Note: the PDK is modified. The flow below ran on ASAP7 with modified .lib files, in which the cells' delays, pin capacitances and power were randomly rescaled. The results are therefore not those of the original ASAP7. The other PDK files (.lef, .gds, wire RC) are unchanged.

<file path="config.mk">
export PLATFORM = asap7
export DESIGN_NAME = reg_read_stage
export DESIGN_NICKNAME = d
export VERILOG_FILES = /design/src/rtl/reg_read_stage.sv
export SDC_FILE = /design/constraint.sdc
export NUM_CORES = 1
export LEC_CHECK = 0
export ABC_AREA = 1
export BUFFER_PORTS_ARGS = -buffer_cell BUFx2_ASAP7_75t_R
export CORE_UTILIZATION = 55
export CORNER = TC
export CTS_CLUSTER_SIZE = 28
export DETAILED_ROUTE_END_ITERATION = 16
export HOLD_SLACK_MARGIN = 8.0
export PLACE_DENSITY = 0.95
export SYNTH_ARGS = -nofsm -noshare
export SYNTH_HDL_FRONTEND = slang
export SYNTH_SLANG_ARGS = --single-unit
export TC_NLDM_LIB_FILES = /design/modified/asap7sc7p5t_AO_RVT_TT_nldm_211120.lib /design/modified/asap7sc7p5t_INVBUF_RVT_TT_nldm_220122.lib /design/modified/asap7sc7p5t_OA_RVT_TT_nldm_211120.lib /design/modified/asap7sc7p5t_SIMPLE_RVT_TT_nldm_211120.lib /design/modified/asap7sc7p5t_SEQ_RVT_TT_nldm_220123.lib
export TNS_END_PERCENT = 10
</file>
<file path="constraint.sdc">
# times in ps, capacitances in fF
create_clock -name clk -period 935 [get_ports clk]
set_input_delay 140.25 -clock clk [delete_from_list [all_inputs] [get_ports clk]]
set_output_delay 140.25 -clock clk [all_outputs]
set_load 5 [all_outputs]
</file>
<file path="src/rtl/reg_read_stage.sv">
// Register-read stage: drives RF read selects, tracks in-flight writes per register to
// stall RAW hazards, and issues into a one-entry valid/ready output register.
// Optional REG_READ_WB_FORWARD_EN lets a source being written back this cycle issue with wb_data.
module reg_read_stage #(
   parameter int DATA_W = 16,
   parameter int CNT_W  = 2
) (
   input  logic              clk,
   input  logic              rst,
   input  logic              flush,
   input  logic              in_valid,
   output logic              in_ready,
   input  logic [2:0]        in_rs,
   input  logic [2:0]        in_rt,
   input  logic [2:0]        in_rd,
   input  logic              in_use_rs,
   input  logic              in_use_rt,
   input  logic              in_writes,
   input  logic              in_lbi,
   input  logic              in_link,
   input  logic [DATA_W-1:0] in_imm,
   input  logic [DATA_W-1:0] in_pc,
   output logic [2:0]        rf_read1_sel,
   output logic [2:0]        rf_read2_sel,
   input  logic [DATA_W-1:0] rf_read1_data,
   input  logic [DATA_W-1:0] rf_read2_data,
   input  logic              wb_en,
   input  logic [2:0]        wb_reg,
   input  logic [DATA_W-1:0] wb_data,
   output logic              out_valid,
   input  logic              out_ready,
   output logic [DATA_W-1:0] out_rs_data,
   output logic [DATA_W-1:0] out_rt_data,
   output logic [2:0]        out_dest,
   output logic              out_writes,
   output logic [DATA_W-1:0] out_imm,
   output logic [DATA_W-1:0] out_pc,
   output logic              err
);
   localparam logic [CNT_W-1:0] CNT_MAX = '1;

   logic [CNT_W-1:0]  pend_q [8];
   logic [CNT_W-1:0]  pend_d [8];
   logic [CNT_W+1:0]  sum_v  [8];
   logic              out_valid_q;
   logic [DATA_W-1:0] out_rs_data_q;
   logic [DATA_W-1:0] out_rt_data_q;
   logic [2:0]        out_dest_q;
   logic              out_writes_q;
   logic [DATA_W-1:0] out_imm_q;
   logic [DATA_W-1:0] out_pc_q;
   logic              err_q;

   logic [2:0]        dest;
   logic              fwd_rs, fwd_rt;
   logic              haz_rs, haz_rt, haz_rd, hazard;
   logic              accept, err_set, flush_dec;
   logic [DATA_W-1:0] rs_data, rt_data;

   assign dest = in_link ? 3'd7 : (in_lbi ? in_rs : in_rd);

`ifdef REG_READ_WB_FORWARD_EN
   assign fwd_rs = wb_en & (wb_reg == in_rs) & (pend_q[in_rs] == CNT_W'(1));
   assign fwd_rt = wb_en & (wb_reg == in_rt) & (pend_q[in_rt] == CNT_W'(1));
`else
   logic wb_data_unused;
   assign wb_data_unused = ^wb_data;
   assign fwd_rs = 1'b0;
   assign fwd_rt = 1'b0;
`endif

   assign haz_rs = in_use_rs & (pend_q[in_rs] != '0) & ~fwd_rs;
   assign haz_rt = in_use_rt & (pend_q[in_rt] != '0) & ~fwd_rt;
   assign haz_rd = in_writes & (pend_q[dest] == CNT_MAX);
   assign hazard = haz_rs | haz_rt | haz_rd;

   // Valid/ready: an instruction transfers on any cycle with in_valid & in_ready; the output
   // entry transfers on out_valid & out_ready and holds unchanged while out_valid & ~out_ready.
   assign in_ready = ~rst & ~flush & ~hazard & (~out_valid_q | out_ready);
   assign accept   = in_valid & in_ready;

   assign rs_data   = fwd_rs ? wb_data : rf_read1_data;
   assign rt_data   = fwd_rt ? wb_data : rf_read2_data;
   assign err_set   = wb_en & (pend_q[wb_reg] == '0);
   assign flush_dec = flush & out_valid_q & out_writes_q;

   // A writeback to an idle register is ignored; flush and writeback on one register floor at 0.
   always_comb begin
      for (int i = 0; i < 8; i++) begin
         sum_v[i]  = {2'b00, pend_q[i]}
                   + (CNT_W+2)'(accept & in_writes & (dest == 3'(i)))
                   - (CNT_W+2)'(wb_en & ~err_set & (wb_reg == 3'(i)))
                   - (CNT_W+2)'(flush_dec & (out_dest_q == 3'(i)));
         pend_d[i] = sum_v[i][CNT_W+1] ? '0 : CNT_W'(sum_v[i]);
      end
   end

   always_ff @(posedge clk) begin
      if (rst) begin
         for (int i = 0; i < 8; i++) pend_q[i] <= '0;
         out_valid_q   <= 1'b0;
         out_rs_data_q <= '0;
         out_rt_data_q <= '0;
         out_dest_q    <= '0;
         out_writes_q  <= 1'b0;
         out_imm_q     <= '0;
         out_pc_q      <= '0;
         err_q         <= 1'b0;
      end else begin
         for (int i = 0; i < 8; i++) pend_q[i] <= pend_d[i];
         err_q <= err_q | err_set;
         if (accept) begin
            out_valid_q   <= 1'b1;
            out_rs_data_q <= rs_data;
            out_rt_data_q <= rt_data;
            out_dest_q    <= dest;
            out_writes_q  <= in_writes;
            out_imm_q     <= in_imm;
            out_pc_q      <= in_pc;
         end else if (flush | out_ready) begin
            out_valid_q   <= 1'b0;
         end
      end
   end

   assign rf_read1_sel = in_rs;
   assign rf_read2_sel = in_rt;
   assign out_valid    = out_valid_q;
   assign out_rs_data  = out_rs_data_q;
   assign out_rt_data  = out_rt_data_q;
   assign out_dest     = out_dest_q;
   assign out_writes   = out_writes_q;
   assign out_imm      = out_imm_q;
   assign out_pc       = out_pc_q;
   assign err          = err_q;
endmodule

</file>
<file path="asap7_excerpts/config.mk">
# Some lines of asap7/config.mk
# The design's config.mk overrides what is set with ?=.
export DONT_USE_CELLS          = *x1p*_ASAP7* *xp*_ASAP7*
export DONT_USE_CELLS          += SDF* ICG*
export IO_PLACER_H             ?= M4
export IO_PLACER_V             ?= M5
export PLACE_DENSITY ?= 0.60
export MIN_ROUTING_LAYER       ?= M2
export MIN_CLK_ROUTING_LAYER   ?= M4
export MAX_ROUTING_LAYER       ?= M7
</file>
<file path="asap7_excerpts/tech.lef">
# Some lines of asap7/lef/asap7_tech_1x_201209.lef
LAYER M2
  TYPE ROUTING ;
  DIRECTION HORIZONTAL ;
  WIDTH 0.018 ;
  PITCH 0.045 0.036 ;
END M2
LAYER M3
  TYPE ROUTING ;
  DIRECTION VERTICAL ;
  PITCH 0.036 ;
  WIDTH 0.018 ;
END M3
LAYER M4
  TYPE ROUTING ;
  DIRECTION HORIZONTAL ;
  PITCH 0.048 ;
  WIDTH 0.024 ;
END M4
LAYER M5
  TYPE ROUTING ;
  DIRECTION VERTICAL ;
  PITCH 0.048 ;
  WIDTH 0.024 ;
END M5
LAYER M6
  TYPE ROUTING ;
  DIRECTION HORIZONTAL ;
  PITCH 0.064 ;
  WIDTH 0.032 ;
END M6
LAYER M7
  TYPE ROUTING ;
  DIRECTION VERTICAL ;
  PITCH 0.064 ;
  WIDTH 0.032 ;
  TYPE ROUTING ;
  DIRECTION VERTICAL ;
END M7
# Some lines of asap7/lef/asap7sc7p5t_28_R_1x_220121a.lef
SITE asap7sc7p5t
  CLASS CORE ;
  SIZE 0.054 BY 0.270 ;
END asap7sc7p5t
</file>
<file path="asap7_excerpts/setRC.tcl">
# Some lines of asap7/setRC.tcl
# Resistance in kohm and capacitance in fF, per um of wire. Final timing uses extracted values instead.
set_layer_rc -layer M2 -resistance 4.62311E-02 -capacitance 1.84542E-01
set_layer_rc -layer M3 -resistance 3.63251E-02 -capacitance 1.53955E-01
set_layer_rc -layer M4 -resistance 2.03083E-02 -capacitance 1.89434E-01
set_layer_rc -layer M5 -resistance 1.93005E-02 -capacitance 1.71593E-01
set_layer_rc -layer M6 -resistance 1.18619E-02 -capacitance 1.76146E-01
set_layer_rc -layer M7 -resistance 1.25311E-02 -capacitance 1.47030E-01
set_wire_rc -signal -resistance 3.23151E-02 -capacitance 1.73323E-01
set_wire_rc -clock -resistance 5.13971E-02 -capacitance 1.44549E-01
</file>
<file path="asap7_excerpts/modified/cells.lib">
/* Modified .lib (not the original ASAP7 values) */
/* An excerpt, not the whole library; the values are the modified ones that the flow read. Cells:
   for some kinds of gate, the type with the most total area after synthesis (run 1). It also covers
   part of the worst setup path after synthesis (run 1). Delay tables are given for some arcs of
   that path, cut to the rows and columns near its slews and loads. Of an arc's conditions, only
   those that set its delay on the path are kept. Further tables are examples, with their first few
   index points only. Units and nominal conditions, the same in each file, are given once. Other
   cells, attributes and tables are omitted. */
/* /design/modified/asap7sc7p5t_AO_RVT_TT_nldm_211120.lib (modified) */
library (asap7sc7p5t_AO_RVT_TT_nldm_211120) {
  delay_model : table_lookup;
  capacitive_load_unit (1,ff);
  leakage_power_unit : "1pW";
  time_unit : "1ps";
  voltage_unit : "1V";
  nom_voltage : 0.7;
  lu_table_template (delay_template_7x7_x1) {
    variable_1 : input_net_transition;
    variable_2 : total_output_net_capacitance;
  }
  power_lut_template (power_template_7x7_x1) {
    variable_1 : input_transition_time;
    variable_2 : total_output_net_capacitance;
  }
  cell (AOI21x1_ASAP7_75t_R) {
    area : 0.11664;
    leakage_power () {
      value : 194.247;
    }
    pin (Y) {
      direction : output;
      function : "(!A1 * !B) + (!A2 * !B)";
      max_capacitance : 23.04;
      timing () {
        related_pin : "A2";
        timing_sense : negative_unate;
        timing_type : combinational;
        cell_fall (delay_template_7x7_x1) {
          index_1 ("10, 20");
          index_2 ("1.44, 2.88, 5.76");
          values ( \
            "14.1468, 19.4142, 29.8464", \
            "16.969, 22.48, 32.9443" \
          );
        }
      }
      internal_power () {
        related_pin : "B";
        when : "(!A1 * !A2)";
        rise_power (power_template_7x7_x1) {
          index_1 ("5, 10, 20");
          index_2 ("0.36, 0.72, 1.44");
          values ( \
            "0.243511, 0.2473, 0.251923", \
            "0.237996, 0.242708, 0.246972", \
            "0.237744, 0.237685, 0.239165" \
          );
        }
      }
    }
    pin (A1) {
      direction : input;
      capacitance : 0.890016;
      rise_capacitance : 0.879064;
      fall_capacitance : 0.890016;
    }
    pin (A2) {
      direction : input;
      capacitance : 0.770631;
      rise_capacitance : 0.770631;
      fall_capacitance : 0.769972;
    }
    pin (B) {
      direction : input;
      capacitance : 0.907496;
      rise_capacitance : 0.907496;
      fall_capacitance : 0.90592;
    }
  }
}
/* /design/modified/asap7sc7p5t_INVBUF_RVT_TT_nldm_220122.lib (modified) */
library (asap7sc7p5t_INVBUF_RVT_TT_nldm_211120) {
  lu_table_template (delay_template_7x7_x1) {
    variable_1 : input_net_transition;
    variable_2 : total_output_net_capacitance;
  }
  cell (BUFx2_ASAP7_75t_R) {
    area : 0.0729;
    leakage_power () {
      value : 151.433;
    }
    pin (Y) {
      direction : output;
      function : "A";
      max_capacitance : 92.16;
      timing () {
        related_pin : "A";
        timing_sense : positive_unate;
        timing_type : combinational;
        cell_rise (delay_template_7x7_x1) {
          index_1 ("10, 20, 40");
          index_2 ("1.44, 2.88");
          values ( \
            "28.5967, 33.5572", \
            "33.5336, 38.5277", \
            "41.7199, 46.8704" \
          );
        }
      }
    }
    pin (A) {
      direction : input;
      capacitance : 0.55565;
      rise_capacitance : 0.55565;
      fall_capacitance : 0.555599;
    }
  }
  cell (INVx1_ASAP7_75t_R) {
    area : 0.04374;
    leakage_power () {
      value : 60.3674;
    }
    pin (Y) {
      direction : output;
      function : "!A";
      max_capacitance : 46.08;
      timing () {
        related_pin : "A";
        timing_sense : negative_unate;
        timing_type : combinational;
        cell_rise (delay_template_7x7_x1) {
          index_1 ("20, 40, 80");
          index_2 ("0.72, 1.44, 2.88");
          values ( \
            "9.27456, 12.2149, 16.9317", \
            "12.5519, 16.5589, 22.5889", \
            "16.867, 22.4986, 30.9926" \
          );
        }
      }
    }
    pin (A) {
      direction : input;
      capacitance : 0.483544;
      rise_capacitance : 0.483544;
      fall_capacitance : 0.483325;
    }
  }
}
/* /design/modified/asap7sc7p5t_OA_RVT_TT_nldm_211120.lib (modified) */
library (asap7sc7p5t_OA_RVT_TT_nldm_211120) {
  lu_table_template (delay_template_7x7_x1) {
    variable_1 : input_net_transition;
    variable_2 : total_output_net_capacitance;
  }
  cell (OA211x2_ASAP7_75t_R) {
    area : 0.11664;
    pin (Y) {
      direction : output;
      function : "(A1 * B * C) + (A2 * B * C)";
      max_capacitance : 92.16;
      timing () {
        related_pin : "B";
        timing_sense : positive_unate;
        timing_type : combinational;
        when : "(A1 * !A2 * C)";
        cell_rise (delay_template_7x7_x1) {
          index_1 ("10, 20, 40");
          index_2 ("1.44, 2.88");
          values ( \
            "43.3658, 49.7445", \
            "47.0492, 53.4248", \
            "54.3238, 60.5819" \
          );
        }
      }
    }
    pin (A1) {
      direction : input;
      capacitance : 0.351426;
      rise_capacitance : 0.347849;
      fall_capacitance : 0.351426;
    }
    pin (A2) {
      direction : input;
      capacitance : 0.372174;
      rise_capacitance : 0.371989;
      fall_capacitance : 0.372174;
    }
    pin (B) {
      direction : input;
      capacitance : 0.283545;
      rise_capacitance : 0.283545;
      fall_capacitance : 0.279035;
    }
    pin (C) {
      direction : input;
      capacitance : 0.291207;
      rise_capacitance : 0.291207;
      fall_capacitance : 0.285016;
    }
  }
  cell (OA21x2_ASAP7_75t_R) {
    area : 0.10206;
    leakage_power () {
      value : 188.491;
    }
    pin (Y) {
      direction : output;
      function : "(A1 * B) + (A2 * B)";
      max_capacitance : 92.16;
    }
    pin (A1) {
      direction : input;
      capacitance : 0.399372;
      rise_capacitance : 0.393944;
      fall_capacitance : 0.399372;
    }
    pin (A2) {
      direction : input;
      capacitance : 0.421122;
      rise_capacitance : 0.420425;
      fall_capacitance : 0.421122;
    }
    pin (B) {
      direction : input;
      capacitance : 0.412311;
      rise_capacitance : 0.412311;
      fall_capacitance : 0.40688;
    }
  }
}
/* /design/modified/asap7sc7p5t_SIMPLE_RVT_TT_nldm_211120.lib (modified) */
library (asap7sc7p5t_SIMPLE_RVT_TT_nldm_211120) {
  lu_table_template (delay_template_7x7_x1) {
    variable_1 : input_net_transition;
    variable_2 : total_output_net_capacitance;
  }
  power_lut_template (power_template_7x7_x1) {
    variable_1 : input_transition_time;
    variable_2 : total_output_net_capacitance;
  }
  cell (AND3x1_ASAP7_75t_R) {
    area : 0.08748;
    leakage_power () {
      value : 109.828;
    }
    pin (Y) {
      direction : output;
      function : "(A * B * C)";
      max_capacitance : 46.08;
      timing () {
        related_pin : "A";
        timing_sense : positive_unate;
        timing_type : combinational;
        cell_rise (delay_template_7x7_x1) {
          index_1 ("5, 10, 20");
          index_2 ("0.72, 1.44, 2.88");
          values ( \
            "31.5406, 36.9873, 46.302", \
            "33.4066, 38.9213, 48.1291", \
            "37.5337, 42.89, 52.1885" \
          );
        }
      }
    }
    pin (A) {
      direction : input;
      capacitance : 0.406931;
      rise_capacitance : 0.40648;
      fall_capacitance : 0.406931;
    }
    pin (B) {
      direction : input;
      capacitance : 0.38158;
      rise_capacitance : 0.38158;
      fall_capacitance : 0.37336;
    }
    pin (C) {
      direction : input;
      capacitance : 0.38108;
      rise_capacitance : 0.38108;
      fall_capacitance : 0.372101;
    }
  }
  cell (FAx1_ASAP7_75t_R) {
    area : 0.20412;
    leakage_power () {
      value : 256.749;
    }
    pin (CON) {
      direction : output;
      function : "(!A * !B) + (!A * !CI) + (!B * !CI)";
      max_capacitance : 46.08;
    }
    pin (SN) {
      direction : output;
      function : "(A * B * !CI) + (A * !B * CI) + (!A * B * CI) + (!A * !B * !CI)";
      max_capacitance : 46.08;
      timing () {
        related_pin : "CI";
        timing_sense : non_unate;
        timing_type : combinational;
        cell_fall (delay_template_7x7_x1) {
          index_1 ("20, 40, 80");
          index_2 ("0.72, 1.44, 2.88");
          values ( \
            "56.8777, 76.0301, 114.326", \
            "65.7538, 84.7284, 122.976", \
            "79.4739, 100.819, 140.685" \
          );
        }
      }
    }
    pin (A) {
      direction : input;
      capacitance : 1.24233;
      rise_capacitance : 1.23984;
      fall_capacitance : 1.24233;
    }
    pin (B) {
      direction : input;
      capacitance : 1.35776;
      rise_capacitance : 1.35718;
      fall_capacitance : 1.35776;
    }
    pin (CI) {
      direction : input;
      capacitance : 1.01623;
      rise_capacitance : 1.01476;
      fall_capacitance : 1.01623;
    }
  }
  cell (NAND3x1_ASAP7_75t_R) {
    area : 0.16038;
    leakage_power () {
      value : 142.723;
    }
    pin (Y) {
      direction : output;
      function : "(!A) + (!B) + (!C)";
      max_capacitance : 46.08;
      timing () {
        related_pin : "A";
        timing_sense : negative_unate;
        timing_type : combinational;
        cell_fall (delay_template_7x7_x1) {
          index_1 ("10, 20, 40, 80");
          index_2 ("0.72, 1.44, 2.88");
          values ( \
            "12.2561, 15.2384, 21.0771", \
            "15.1891, 19.1341, 25.6275", \
            "18.831, 24.2705, 32.8844", \
            "22.7292, 29.9809, 41.7904" \
          );
        }
      }
      internal_power () {
        related_pin : "C";
        rise_power (power_template_7x7_x1) {
          index_1 ("5, 10, 20");
          index_2 ("0.72, 1.44");
          values ( \
            "0.422908, 0.422866", \
            "0.414909, 0.416904", \
            "0.410434, 0.408453" \
          );
        }
      }
    }
    pin (A) {
      direction : input;
      capacitance : 1.08661;
      rise_capacitance : 1.08569;
      fall_capacitance : 1.08661;
    }
    pin (B) {
      direction : input;
      capacitance : 1.05868;
      rise_capacitance : 1.05868;
      fall_capacitance : 1.01402;
    }
    pin (C) {
      direction : input;
      capacitance : 1.01472;
      rise_capacitance : 1.01472;
      fall_capacitance : 0.965849;
    }
  }
  cell (NOR2x1_ASAP7_75t_R) {
    area : 0.08748;
    leakage_power () {
      value : 96.8341;
    }
    pin (Y) {
      direction : output;
      function : "(!A * !B)";
      max_capacitance : 46.08;
      timing () {
        related_pin : "A";
        timing_sense : negative_unate;
        timing_type : combinational;
        cell_rise (delay_template_7x7_x1) {
          index_1 ("5, 10, 20");
          index_2 ("0.72, 1.44");
          values ( \
            "14.6239, 19.0447", \
            "16.9931, 21.4488", \
            "20.7547, 25.7128" \
          );
        }
      }
    }
    pin (A) {
      direction : input;
      capacitance : 0.881197;
      rise_capacitance : 0.848094;
      fall_capacitance : 0.881197;
    }
    pin (B) {
      direction : input;
      capacitance : 0.895118;
      rise_capacitance : 0.895118;
      fall_capacitance : 0.892945;
    }
  }
  cell (OR3x1_ASAP7_75t_R) {
    area : 0.08748;
    leakage_power () {
      value : 156.083;
    }
    pin (Y) {
      direction : output;
      function : "(A) + (B) + (C)";
      max_capacitance : 46.08;
      timing () {
        related_pin : "A";
        timing_sense : positive_unate;
        timing_type : combinational;
        cell_rise (delay_template_7x7_x1) {
          index_1 ("5, 10");
          index_2 ("0.72, 1.44, 2.88");
          values ( \
            "17.9613, 22.0927, 29.9439", \
            "20.2235, 24.3471, 32.2107" \
          );
        }
      }
    }
    pin (A) {
      direction : input;
      capacitance : 0.414056;
      rise_capacitance : 0.414056;
      fall_capacitance : 0.412588;
    }
    pin (B) {
      direction : input;
      capacitance : 0.387143;
      rise_capacitance : 0.37922;
      fall_capacitance : 0.387143;
    }
    pin (C) {
      direction : input;
      capacitance : 0.387344;
      rise_capacitance : 0.378681;
      fall_capacitance : 0.387344;
    }
  }
  cell (XNOR2x2_ASAP7_75t_R) {
    area : 0.16038;
    leakage_power () {
      value : 316.96;
    }
    pin (Y) {
      direction : output;
      function : "(A * B) + (!A * !B)";
      max_capacitance : 92.16;
      timing () {
        related_pin : "A";
        timing_sense : positive_unate;
        timing_type : combinational;
        when : "B";
        cell_rise (delay_template_7x7_x1) {
          index_1 ("5, 10, 20");
          index_2 ("1.44, 2.88");
          values ( \
            "28.377, 33.166", \
            "29.8732, 34.6616", \
            "32.7864, 37.559" \
          );
        }
      }
    }
    pin (A) {
      direction : input;
      capacitance : 0.904569;
      rise_capacitance : 0.900605;
      fall_capacitance : 0.904569;
    }
    pin (B) {
      direction : input;
      capacitance : 0.874524;
      rise_capacitance : 0.874524;
      fall_capacitance : 0.777266;
    }
  }
}
/* /design/modified/asap7sc7p5t_SEQ_RVT_TT_nldm_220123.lib (modified) */
library (asap7sc7p5t_SEQ_RVT_TT_nldm_220123) {
  lu_table_template (delay_template_7x7) {
    variable_1 : input_net_transition;
    variable_2 : total_output_net_capacitance;
  }
  power_lut_template (passive_power_template_7x1) {
    variable_1 : input_transition_time;
  }
  cell (DFFHQNx1_ASAP7_75t_R) {
    area : 0.2916;
    leakage_power () {
      value : 379.066;
    }
    pin (QN) {
      direction : output;
      function : "IQN";
      max_capacitance : 46.08;
      timing () {
        related_pin : "CLK";
        timing_sense : non_unate;
        timing_type : rising_edge;
        cell_rise (delay_template_7x7) {
          index_1 ("5, 10");
          index_2 ("0.72, 1.44");
          values ( \
            "61.889, 68.3212", \
            "64.1669, 70.6064" \
          );
        }
      }
    }
    pin (CLK) {
      direction : input;
      capacitance : 0.436757;
      rise_capacitance : 0.43651;
      fall_capacitance : 0.436757;
      internal_power () {
        when : "(!D * !QN)";
        fall_power (passive_power_template_7x1) {
          index_1 ("5, 10, 20");
          values ( \
            "0.665651, 0.66167, 0.654827" \
          );
        }
      }
    }
    pin (D) {
      direction : input;
      capacitance : 0.514116;
      rise_capacitance : 0.514116;
      fall_capacitance : 0.51125;
    }
    ff (IQN,IQNN) {
      clocked_on : "CLK";
      next_state : "!D";
    }
  }
}
</file>
# results with the modified .lib
=== Use of the excerpt's cells after synthesis (run 1) ===
{| class="wikitable"
|+ Instances and area
! cell !! number !! total area (sq um)
|-
| DFFHQNx1 || 86 || 25.078
|-
| AOI21x1 || 179 || 20.879
|-
| NAND3x1 || 82 || 13.151
|-
| INVx1 || 222 || 9.710
|-
| BUFx2 || 57 || 4.155
|-
| AND3x1 || 28 || 2.449
|-
| FAx1 || 8 || 1.633
|-
| NOR2x1 || 18 || 1.575
|-
| OR3x1 || 12 || 1.050
|-
| OA21x2 || 9 || 0.919
|-
| OA211x2 || 2 || 0.233
|-
| XNOR2x2 || 1 || 0.160
|-
| types not in the excerpt (14) || 82 || 8.821
|-
| all cells || 786 || 89.813
|}

=== Worst setup path after synthesis (run 1), arc by arc ===
No wires, ideal clock.

* Path kind: input port to flip-flop
* Arrival at the input port: 140.2 ps

{| class="wikitable"
|+ Arc by arc
! cell !! pins !! edges !! input transition (ps) !! fanout !! load (fF) !! cell delay (ps) !! arrival at the output (ps)
|-
| AOI21x1 || B->Y || fall->rise || 0.0 || 8 || 6.64 || 40.5 || 180.8
|-
| BUFx6f || A->Y || rise->rise || 80.3 || 10 || 10.29 || 56.7 || 237.5
|-
| NAND3x1 || A->Y || rise->fall || 32.1 || 1 || 0.77 || 17.7 || 255.2
|-
| AOI21x1 || A2->Y || fall->rise || 24.4 || 1 || 0.48 || 17.5 || 272.7
|-
| INVx1 || A->Y || rise->fall || 25.5 || 1 || 0.80 || 9.1 || 281.8
|-
| NAND2x1 || A->Y || fall->rise || 9.6 || 1 || 0.89 || 18.2 || 300.0
|-
| AOI22x1 || B2->Y || rise->fall || 21.4 || 2 || 0.89 || 18.9 || 319.0
|-
| INVx1 || A->Y || fall->rise || 22.2 || 1 || 0.77 || 9.9 || 328.8
|-
| AOI21x1 || A2->Y || rise->fall || 10.8 || 2 || 2.50 || 18.3 || 347.1
|-
| BUFx6f || A->Y || fall->fall || 27.6 || 10 || 10.64 || 43.9 || 391.0
|-
| NAND3x1 || A->Y || fall->rise || 25.9 || 2 || 1.25 || 27.2 || 418.1
|-
| INVx1 || A->Y || rise->fall || 40.4 || 4 || 3.33 || 21.0 || 439.2
|-
| NAND2x1 || B->Y || fall->rise || 24.4 || 1 || 1.01 || 22.8 || 462.0
|-
| FAx1 || CI->SN || rise->fall || 24.3 || 3 || 1.54 || 80.5 || 542.5
|-
| NAND2x1 || A->Y || fall->rise || 55.9 || 2 || 0.63 || 34.4 || 576.9
|-
| OA211x2 || B->Y || rise->rise || 33.9 || 1 || 0.41 || 47.6 || 624.5
|-
| OA21x2 || B->Y || rise->rise || 17.4 || 1 || 0.56 || 34.5 || 659.0
|-
| BUFx2 || A->Y || rise->rise || 16.2 || 1 || 0.51 || 28.5 || 687.4
|}

* Arrival: 687.4 ps
* Required time: 908.5 ps
* Slack: 221.0 ps

# results with the modified .lib
==> out/metrics.cfg, run 1 <==
[status]
status=complete, no violations

[setup_path]
path_max_fanout=75
path_class=in -> out
crit_required_ps=795
cp.arrival_ps=670
end_kind=output pin
cp-start-kind=input pin

[floorplan]
core_area_um2=161.7
row_count=47
die_w_um=14.78
ioPinCount=180
start_util=0.5554
die_h_um=14.78
die_area_um2=218.4

[sta]
period_share=0.8661
fmax_mhz=1235
slew_headroom=0.2346
rsz0062_at_grt=no
worstMarginPinSlew_ps=244.9
hold_slack_ps=67.66
slew_violations=0
clock_skew_ps=7.716
setup_slack_ps=125.2
min_period_ps=809.8
fin_tns_setup_ps=0
setup_viol=0
final_hold_viol_count=0

[worst_hold_path]
min-delay-path-class=reg -> reg

[route]
num_vias=6280
ant_nets=0
viasPerCell=6.356
wl_per_cell_um=1.666
wl_um=1646
post-route-drc-count=0
wl_m4_um=225
dr_wl_m3_um=777
dr.pass1.iters=4
wl_m2_um=573
drt_iter0_markers=201

[global_route]
grt_pass1_vias=5989
grt_overflow=0
grt_pass1_wl_um=2677
grt_max_degree=76
track_usage=0.09383

[place]
placed_cell_area_um2=98.27
pre_cts_slack_ps=154.9
routabilityCongestion=0.5606
dp_hpwl_um=1286
port_buffers=163

[cts]
root_buffer=BUFx4
clk_pin_slew_ps=36
ctsHoldBuffers=0
post_cts_resized=0
cts_num_sinks=86
cts_made_buffers=9
cts_tree=built
clk_latency_ps=103
htree_levels=3
clk_path_buf_depth=2
cts_setup_buffers=0

[synthesis]
synth-seq-cells=86
synth_area_leader_cell=DFFHQNx1
yosys.area.top_type_share=0.2792
avgSynthCellArea_um2=0.1143
seq_area_frac_synth=0.2792
synthCells=786
syn_area_um2=89.81
ys_warn_count=1
yosysMostFrequentCell=INVx1
async_flop_share=0
synth_fp_nets=897
ys_types=26
ys.flop_type=DFFHQNx1
synth_area_leaders=DFFHQNx1 28%, AOI21x1 23%, NAND3x1 15%
synth_common_cells=222 x INVx1, 179 x AOI21x1, 86 x DFFHQNx1

[pwr]
peakVddDrop_v=0.0007592
switchingPower_uw=72.20
power_frac_comb=0.188
switching_share=0.3063
clkPwrFrac=0.249
cellPowerDensity_nw_per_um2=2345
pwr-share-seq=0.563
p_leak_uw=0.1162
p_int_uw=163.4

[final_layout]
n_antenna_cell=0
final_core_util=0.6216
syn2layout_area_growth_pct=11.93
final_nets=1000
drive_gt1_frac=0.2248
fin_area_um2=100.5

[run]
cap_viol_max_count=0

[per-layer routing]
layer	share of wire	global-route usage	vias up
M3	0.47	0.1837	383
M2	0.35	0.2135	3217
M4	0.14	0.03359	77
M5	0.042	0.02709	0
M1	-	-	2603
M6	0	0	0
M7	0	0	-
[worst paths after layout]
check / start / end / slack [ps] / depth (start not counted)
hold reg to reg: err / err / 68 / 1
setup / recovery: in_rs[0] / in_ready / 125 / 12
hold / removal: err / err / 68 / 1
setup reg to reg: pend_q[7][0] / pend_q[6][0] / 314 / 15
[placed cells by master (no fill, tap or decap), types with 2 or more instances in the layout]
cell        n
OAI21x1     5
NAND3x1    82
OA211x2     2
AND4x1      5
NAND2x1    33
AOI22x1     2
FAx1        8
DFFHQNx1   86
OR3x1      12
AND3x1     28
AO21x1      9
BUFx6f      5
INVx5       2
BUFx2     161
NAND2x2     2
INVx1     222
NOR2x1     18
OA21x2      9
BUFx4      10
AND2x2      2
AOI21x1   179
INVx2       2
OR4x1       2
[critical path, cell delays in order]
cell and delay, ps:
BUFx2 39, AOI21x1 111, AOI21x1 31, INVx1 14
AOI21x1 15, INVx2 9, AOI21x1 13, AOI22x1 25
INVx1 10, AOI21x1 23, BUFx6f 96, BUFx2 91
[area by class of cell]
cell class | instances | area, µm²
fill | 758 | 61.19
inverter | 224 | 9.827
timing repair buffer | 167 | 12.57
clock inverter | 5 | 0.9623
tap | 94 | 2.741
clock buffer | 11 | 1.298
multi-input combinational | 401 | 48.06
sequential | 86 | 25.08
[power by group through the flow]
stage                     logic [µW]  registers (µW)  clock network (µW)
final                           44.3             133                58.7
after global routing            46.6             133                62.8
after global placement          43.8             139                   0
after detailed placement        44.3             139                   0
after floorplan                 35.3             138                   0
after CTS                       44.5             133                59.3
[registers in the layout, summed over array words and instances (netlist names)]
| signal | count |
|---|---|
| out_imm | 16 |
| out_valid | 1 |
| pend_q | 16 |
| out_pc | 16 |
| out_rt_data | 16 |
| out_rs_data | 16 |
| out_dest | 3 |
| out_writes | 1 |
| err | 1 |
[through the flow]
stage / std cells / total power [µW]
final: 988 / 235.8
after global routing: 988 / 242.4
after CTS: 988 / 236.5
after detailed placement: 972 / 183.1
after global placement: 972 / 182.4
after floorplan: 786 / 173.7
[kinds of logic (layout without fill, tap and decap cells)]
logic type               count (synthesis)  after routing  synth area share
adder cells (fa/ha/maj)                  8              8           0.01818
XOR/XNOR                                 1              1          0.001786
buffers and inverters                  299            407            0.1857
AND/OR/NAND/NOR                        184            184            0.2482
flip-flops                              86             86            0.2792
AO/OA/AOI/OAI                          208            208            0.2669
No activity file was read; power rests on OpenSTA's default activity.
==> run 2, diff against run 1 <==
--- a/config.mk
+++ b/config.mk
@@ -7,12 +7,13 @@
 export LEC_CHECK = 0
 export ABC_AREA = 1
 export BUFFER_PORTS_ARGS = -buffer_cell BUFx2_ASAP7_75t_R
+export CORE_ASPECT_RATIO = 1.5
 export CORE_UTILIZATION = 55
 export CORNER = TC
 export CTS_CLUSTER_SIZE = 28
 export DETAILED_ROUTE_END_ITERATION = 16
 export HOLD_SLACK_MARGIN = 8.0
-export PLACE_DENSITY = 0.95
+export PLACE_DENSITY = 0.94
 export SYNTH_ARGS = -nofsm -noshare
 export SYNTH_HDL_FRONTEND = slang
 export SYNTH_SLANG_ARGS = --single-unit
# results with the modified .lib
==> out/metrics.cfg, run 2 (synthesized netlist as in run 1, its figures left out) <==
[status]
status=complete, no violations

[sta]
final_hold_viol_count=0  ; unchanged
min_period_ps=793.0  ; -16.79 ps
fin_tns_setup_ps=0  ; unchanged
rsz0062_at_grt=no
slew_violations=0  ; unchanged
slew_headroom=0.2826  ; +0.04801
setup_viol=0  ; unchanged
clock_skew_ps=7.233  ; -0.4835 ps
fmax_mhz=1261  ; +2.1%
worstMarginPinSlew_ps=229.6  ; -15.36 ps
period_share=0.8481  ; -0.01796

[final_layout]
n_antenna_cell=0  ; unchanged
layout_commonest_cell=INVx1
drive_gt1_frac=0.2257  ; +0.0008661
final_nets=1001  ; +0.10%
final_core_util=0.6350  ; +0.01334
layout.cells.non_filler=1009  ; +2.1%
final_cell_mix=222 x INVx1, 179 x AOI21x1, 161 x BUFx2, 86 x DFFHQNx1, 82 x NAND3x1
syn2layout_area_growth_pct=12.81

[worst_hold_path]
min_delay_path_depth=3  ; +2
min-delay-path-class=in -> reg
min_to=out_rt_data[5]
min-delay-start=rf_read2_data[5]

[pwr]
cellPowerDensity_nw_per_um2=2330  ; -0.67%
power_uw=236.0  ; +0.11%
peakVddDrop_v=0.001327  ; +75%
p_leak_uw=0.1163  ; +0.12%

[cts]
cts_tree=built
clk_latency_ps=102  ; about the same
clk_path_buf_depth=2  ; unchanged
clk_pin_slew_ps=46  ; +10 ps
ctsHoldBuffers=0  ; unchanged
htree_levels=3  ; unchanged
post_cts_resized=0  ; unchanged
cts_num_sinks=86  ; unchanged
root_buffer=BUFx4
cts_setup_buffers=0  ; unchanged
cts_made_buffers=9  ; unchanged

[global_route]
grt_max_degree=73  ; -3.9%
grt_overflow=0  ; unchanged
track_usage=0.09482  ; +0.0009913
grt_pass1_wl_um=2738  ; +2.3%
grt_pass1_vias=6197  ; +3.5%

[route]
dr.pass1.iters=4  ; unchanged
wl_per_cell_um=1.648  ; -1.1%
wl_um=1663  ; +1.0%
viasPerCell=6.238  ; -1.9%
post-route-drc-count=0  ; unchanged
num_vias=6294  ; +0.22%
drt_iter0_markers=188  ; -6.5%
ant_nets=0  ; unchanged

[place]
port_buffers=163  ; unchanged
dp_cells=993  ; +2.2%
routabilityCongestion=0.5456  ; -2.7%
dp_hpwl_um=1330  ; +3.4%

[floorplan]
die_area_um2=219.4  ; +0.48%
start_util=0.5629  ; +0.007507
die_w_um=12.43  ; -16%
row_count=57  ; +21%
core_area_um2=159.6  ; -1.3%
ioPinCount=180  ; unchanged
die_h_um=17.65  ; +19%

[setup_path]
worstReg2RegStart=pend_q[7][1]
cp-start-kind=input pin
r2r_slack_ps=326  ; +12 ps
path_max_fanout=65  ; -13%
end_kind=output pin
r2r_cells=15  ; unchanged
crit_required_ps=795  ; about the same
path_class=in -> out
r2r-end=pend_q[6][0]
cp.arrival_ps=653  ; -17 ps

[run]
cap_viol_max_count=0  ; unchanged

run 2: power breakdown:
group | leakage, µW | internal [µW] | total [µW] | switching (µW)
logic | 0.0824 | 12.7 | 44.1 | 31.3
clock network | 0.00262 | 18.6 | 59.1 | 40.5
registers | 0.0312 | 130 | 133 | 2.32
total | 0.116 | 162 | 236 | 74.1
run 2: worst max-delay path by stage:
stage | cells after the start | start | to | slack (ps)
floorplan | 18 | in_link | pend_q[6][0] | 221
global placement | 11 | in_rs[0] | in_ready | 174
detailed placement | 11 | in_rs[0] | in_ready | 171
CTS | 11 | in_rs[0] | in_ready | 171
global route | 11 | in_rs[0] | in_ready | 125
finish | 11 | in_rs[0] | in_ready | 142
run 2: layout make-up:
class / instances / area, µm²
Inverter: 224 / 9.827
Clock buffer: 10 / 1.123
Timing Repair Buffer: 168 / 12.66
Multi-Input combinational cell: 401 / 48.06
Clock inverter: 6 / 1.254
Sequential cell: 86 / 25.08
Fill cell: 807 / 58.25
Tap cell: 114 / 3.324
run 2: critical path: stages:
cell and delay (ps):
BUFx2 40, AOI21x1 91, NAND3x1 56, AOI21x1 21
INVx2 9, AOI21x1 15, AOI22x1 27, INVx1 10
AOI21x1 24, BUFx6f 77, BUFx2 89
run 2: routing by layer:
metal / part of all wire / routed length [µm] / global-route usage
M2: 0.30 / 507 / 0.1823
M3: 0.53 / 874 / 0.2115
M4: 0.099 / 164 / 0.02310
M5: 0.070 / 117 / 0.04172
M6: 0 / 0 / 0
M7: 0 / 0 / 0
run 2: per-stage QoR:
stage	hold slack, ps	setup WS [ps]	area [µm²]
floorplan	66.71	221.0	89.81
detailed placement	69.59	170.6	98.94
global route	58.97	124.7	101.3
CTS	64.06	171.0	101.3
global placement	68.52	173.9	98.94
finish	66.63	142.0	101.3
==> run 3, diff against run 2 <==
==> constraint.sdc (replaced) <==
# times in ps, capacitances in fF
create_clock -name clk -period 810 [get_ports clk]
set_input_delay 121.5 -clock clk [delete_from_list [all_inputs] [get_ports clk]]
set_output_delay 121.5 -clock clk [all_outputs]
set_load 5 [all_outputs]
# results with the modified .lib
==> out/metrics.cfg, run 3 (synthesized netlist as in run 1, its figures left out) <==
[final_layout]
multiInputGateArea_um2=48.06  ; unchanged
n_antenna_cell=0  ; unchanged
final_cell_mix=222 x INVx1, 179 x AOI21x1, 161 x BUFx2, 86 x DFFHQNx1, 82 x NAND3x1
syn2layout_area_growth_pct=13.07
drive_gt1_frac=0.2257  ; unchanged
final_nets=1001  ; unchanged
layout.cells.non_filler=1009  ; unchanged
seq_area_um2=25.08  ; unchanged
fill_cells=798  ; -1.1%
fin_area_um2=101.6  ; +0.23%
layout_commonest_cell=INVx1
final_core_util=0.6364  ; +0.001462

[run]
cap_viol_max_count=0  ; unchanged

[floorplan]
die_h_um=17.65  ; unchanged
core_area_um2=159.6  ; unchanged
die_w_um=12.43  ; unchanged
row_count=57  ; unchanged
ioPinCount=180  ; unchanged
die_area_um2=219.4  ; unchanged
start_util=0.5629  ; unchanged

[cts]
cts_tree=built
clk_path_buf_depth=2  ; unchanged
cts_num_sinks=86  ; unchanged
cts_setup_buffers=0  ; unchanged
ctsHoldBuffers=0  ; unchanged
root_buffer=BUFx4
htree_levels=3  ; unchanged
post_cts_resized=0  ; unchanged
clk_latency_ps=102  ; about the same
cts_made_buffers=9  ; unchanged
clk_pin_slew_ps=46  ; about the same

[status]
status=complete, no violations

[pwr]
p_leak_uw=0.1162  ; about the same
cellPowerDensity_nw_per_um2=2686  ; +15%
peakVddDrop_v=0.001181  ; -11%

[route]
wl_per_cell_um=1.676  ; +1.7%
viasPerCell=6.204  ; -0.54%
ant_nets=0  ; unchanged
dr.pass1.iters=3  ; -1
drt_iter0_markers=152  ; -19%
wl_um=1691  ; +1.7%
post-route-drc-count=0  ; unchanged
num_vias=6260  ; -0.54%

[sta]
min_period_ps=754.3
worstMarginPinSlew_ps=264.5  ; +34.94 ps
rsz0062_at_grt=no
fmax_mhz=1326
setup_viol=0  ; unchanged
final_hold_viol_count=0  ; unchanged
period_share=0.9312
clock_skew_ps=7.973  ; +0.7405 ps
fin_tns_setup_ps=0  ; unchanged
slew_headroom=0.1734  ; -0.1092
slew_violations=0  ; unchanged

[global_route]
grt_most_used_layer=M3
grt_pass1_vias=6176  ; -0.34%
grt_pass1_wl_um=2737  ; about the same
track_usage=0.09558  ; +0.0007593
m3_usage=0.2116  ; about the same
m4_usage=0.02569  ; +0.002587
grt_overflow=0  ; unchanged
grt_max_degree=72  ; -1.4%
use_m2=0.1849  ; +0.002567

[setup_path]
cp-start-kind=input pin
end_kind=output pin
path_max_fanout=66  ; +1.5%
critPathTopFamily=buffers and inverters
cp.arrival_ps=633  ; -20 ps
crit_required_ps=689  ; -106 ps
crit_chain=BUFx2, AOI21x1, NAND3x1, AOI21x1, INVx2, AOI21x1, AOI22x1, INVx1, AOI21x1, BUFx6f, BUFx2
cpMostUsedCell=AOI21x1
path_class=in -> out
cpPeakStageDelay_ps=90  ; about the same
cp_num_buf_inv=5  ; unchanged
slowest_stage=AOI21x1

[worst_hold_path]
min-delay-path-class=in -> reg

[place]
dp_cells=993  ; unchanged
port_buffers=163  ; unchanged
routabilityCongestion=0.5297  ; -2.9%
placed_cell_area_um2=98.94  ; unchanged
dp_hpwl_um=1362  ; +2.4%

[run 3: cell types whose count changed in the layout (fill, tap and decap cells not counted), sizes merged]
cell	before	now
INV	227	226
CKINVDC	3	4
[run 3: layout make-up]
type | count | area share
Multi-Input combinational cell | 401 | 0.4732
Sequential cell | 86 | 0.2469
Timing Repair Buffer | 168 | 0.1246
Inverter | 224 | 0.09677
Tap cell | 114 | 0.03274
Clock inverter | 6 | 0.01464
Clock buffer | 10 | 0.01106
[run 3: worst min-delay path, delay by kind of cell]
family	cells	cell delay (ps)
AOI/OAI and AO/OA	1	13
buffers and inverters	1	23
and+or+nand+nor	1	21
[run 3: power by group]
| group | switching [µW] | leakage, µW | internal, µW |
|---|---|---|---|
| sequential | 2.71 | 0.0312 | 151 |
| combinational | 36.0 | 0.0824 | 14.7 |
| clock | 47.2 | 0.00257 | 21.5 |
| total | 85.9 | 0.116 | 187 |
[run 3: metrics by stage]
stage / total power, µW / setup WS [ps] / hold WS (ps)
finish: 272.8 / 55.70 / 48.48
floorplan: 200.5 / 114.8 / 66.71
detailed placement: 211.2 / 71.31 / 69.67
global route: 280.8 / 39.77 / 41.52
CTS: 274.5 / 81.00 / 45.82
global placement: 210.4 / 81.84 / 68.86
[run 3: worst paths after layout]
path	slack, ps	start	end	cells past startpoint
min reg2reg	68	err	err	1
min	48	rf_read2_data[13]	out_rt_data[13]	3
max	56	in_rs[0]	in_ready	11
max reg2reg	185	pend_q[7][0]	pend_q[6][0]	15
[run 3: metal layers]
layer  wire length [µm]  share of wire  up-vias
M2                  508           0.30     3216
M3                  895           0.53      331
M7                    0              0        -
M5                  116          0.069        2
M4                  170           0.10      106
M1                    -              -     2605
M6                    0              0        0
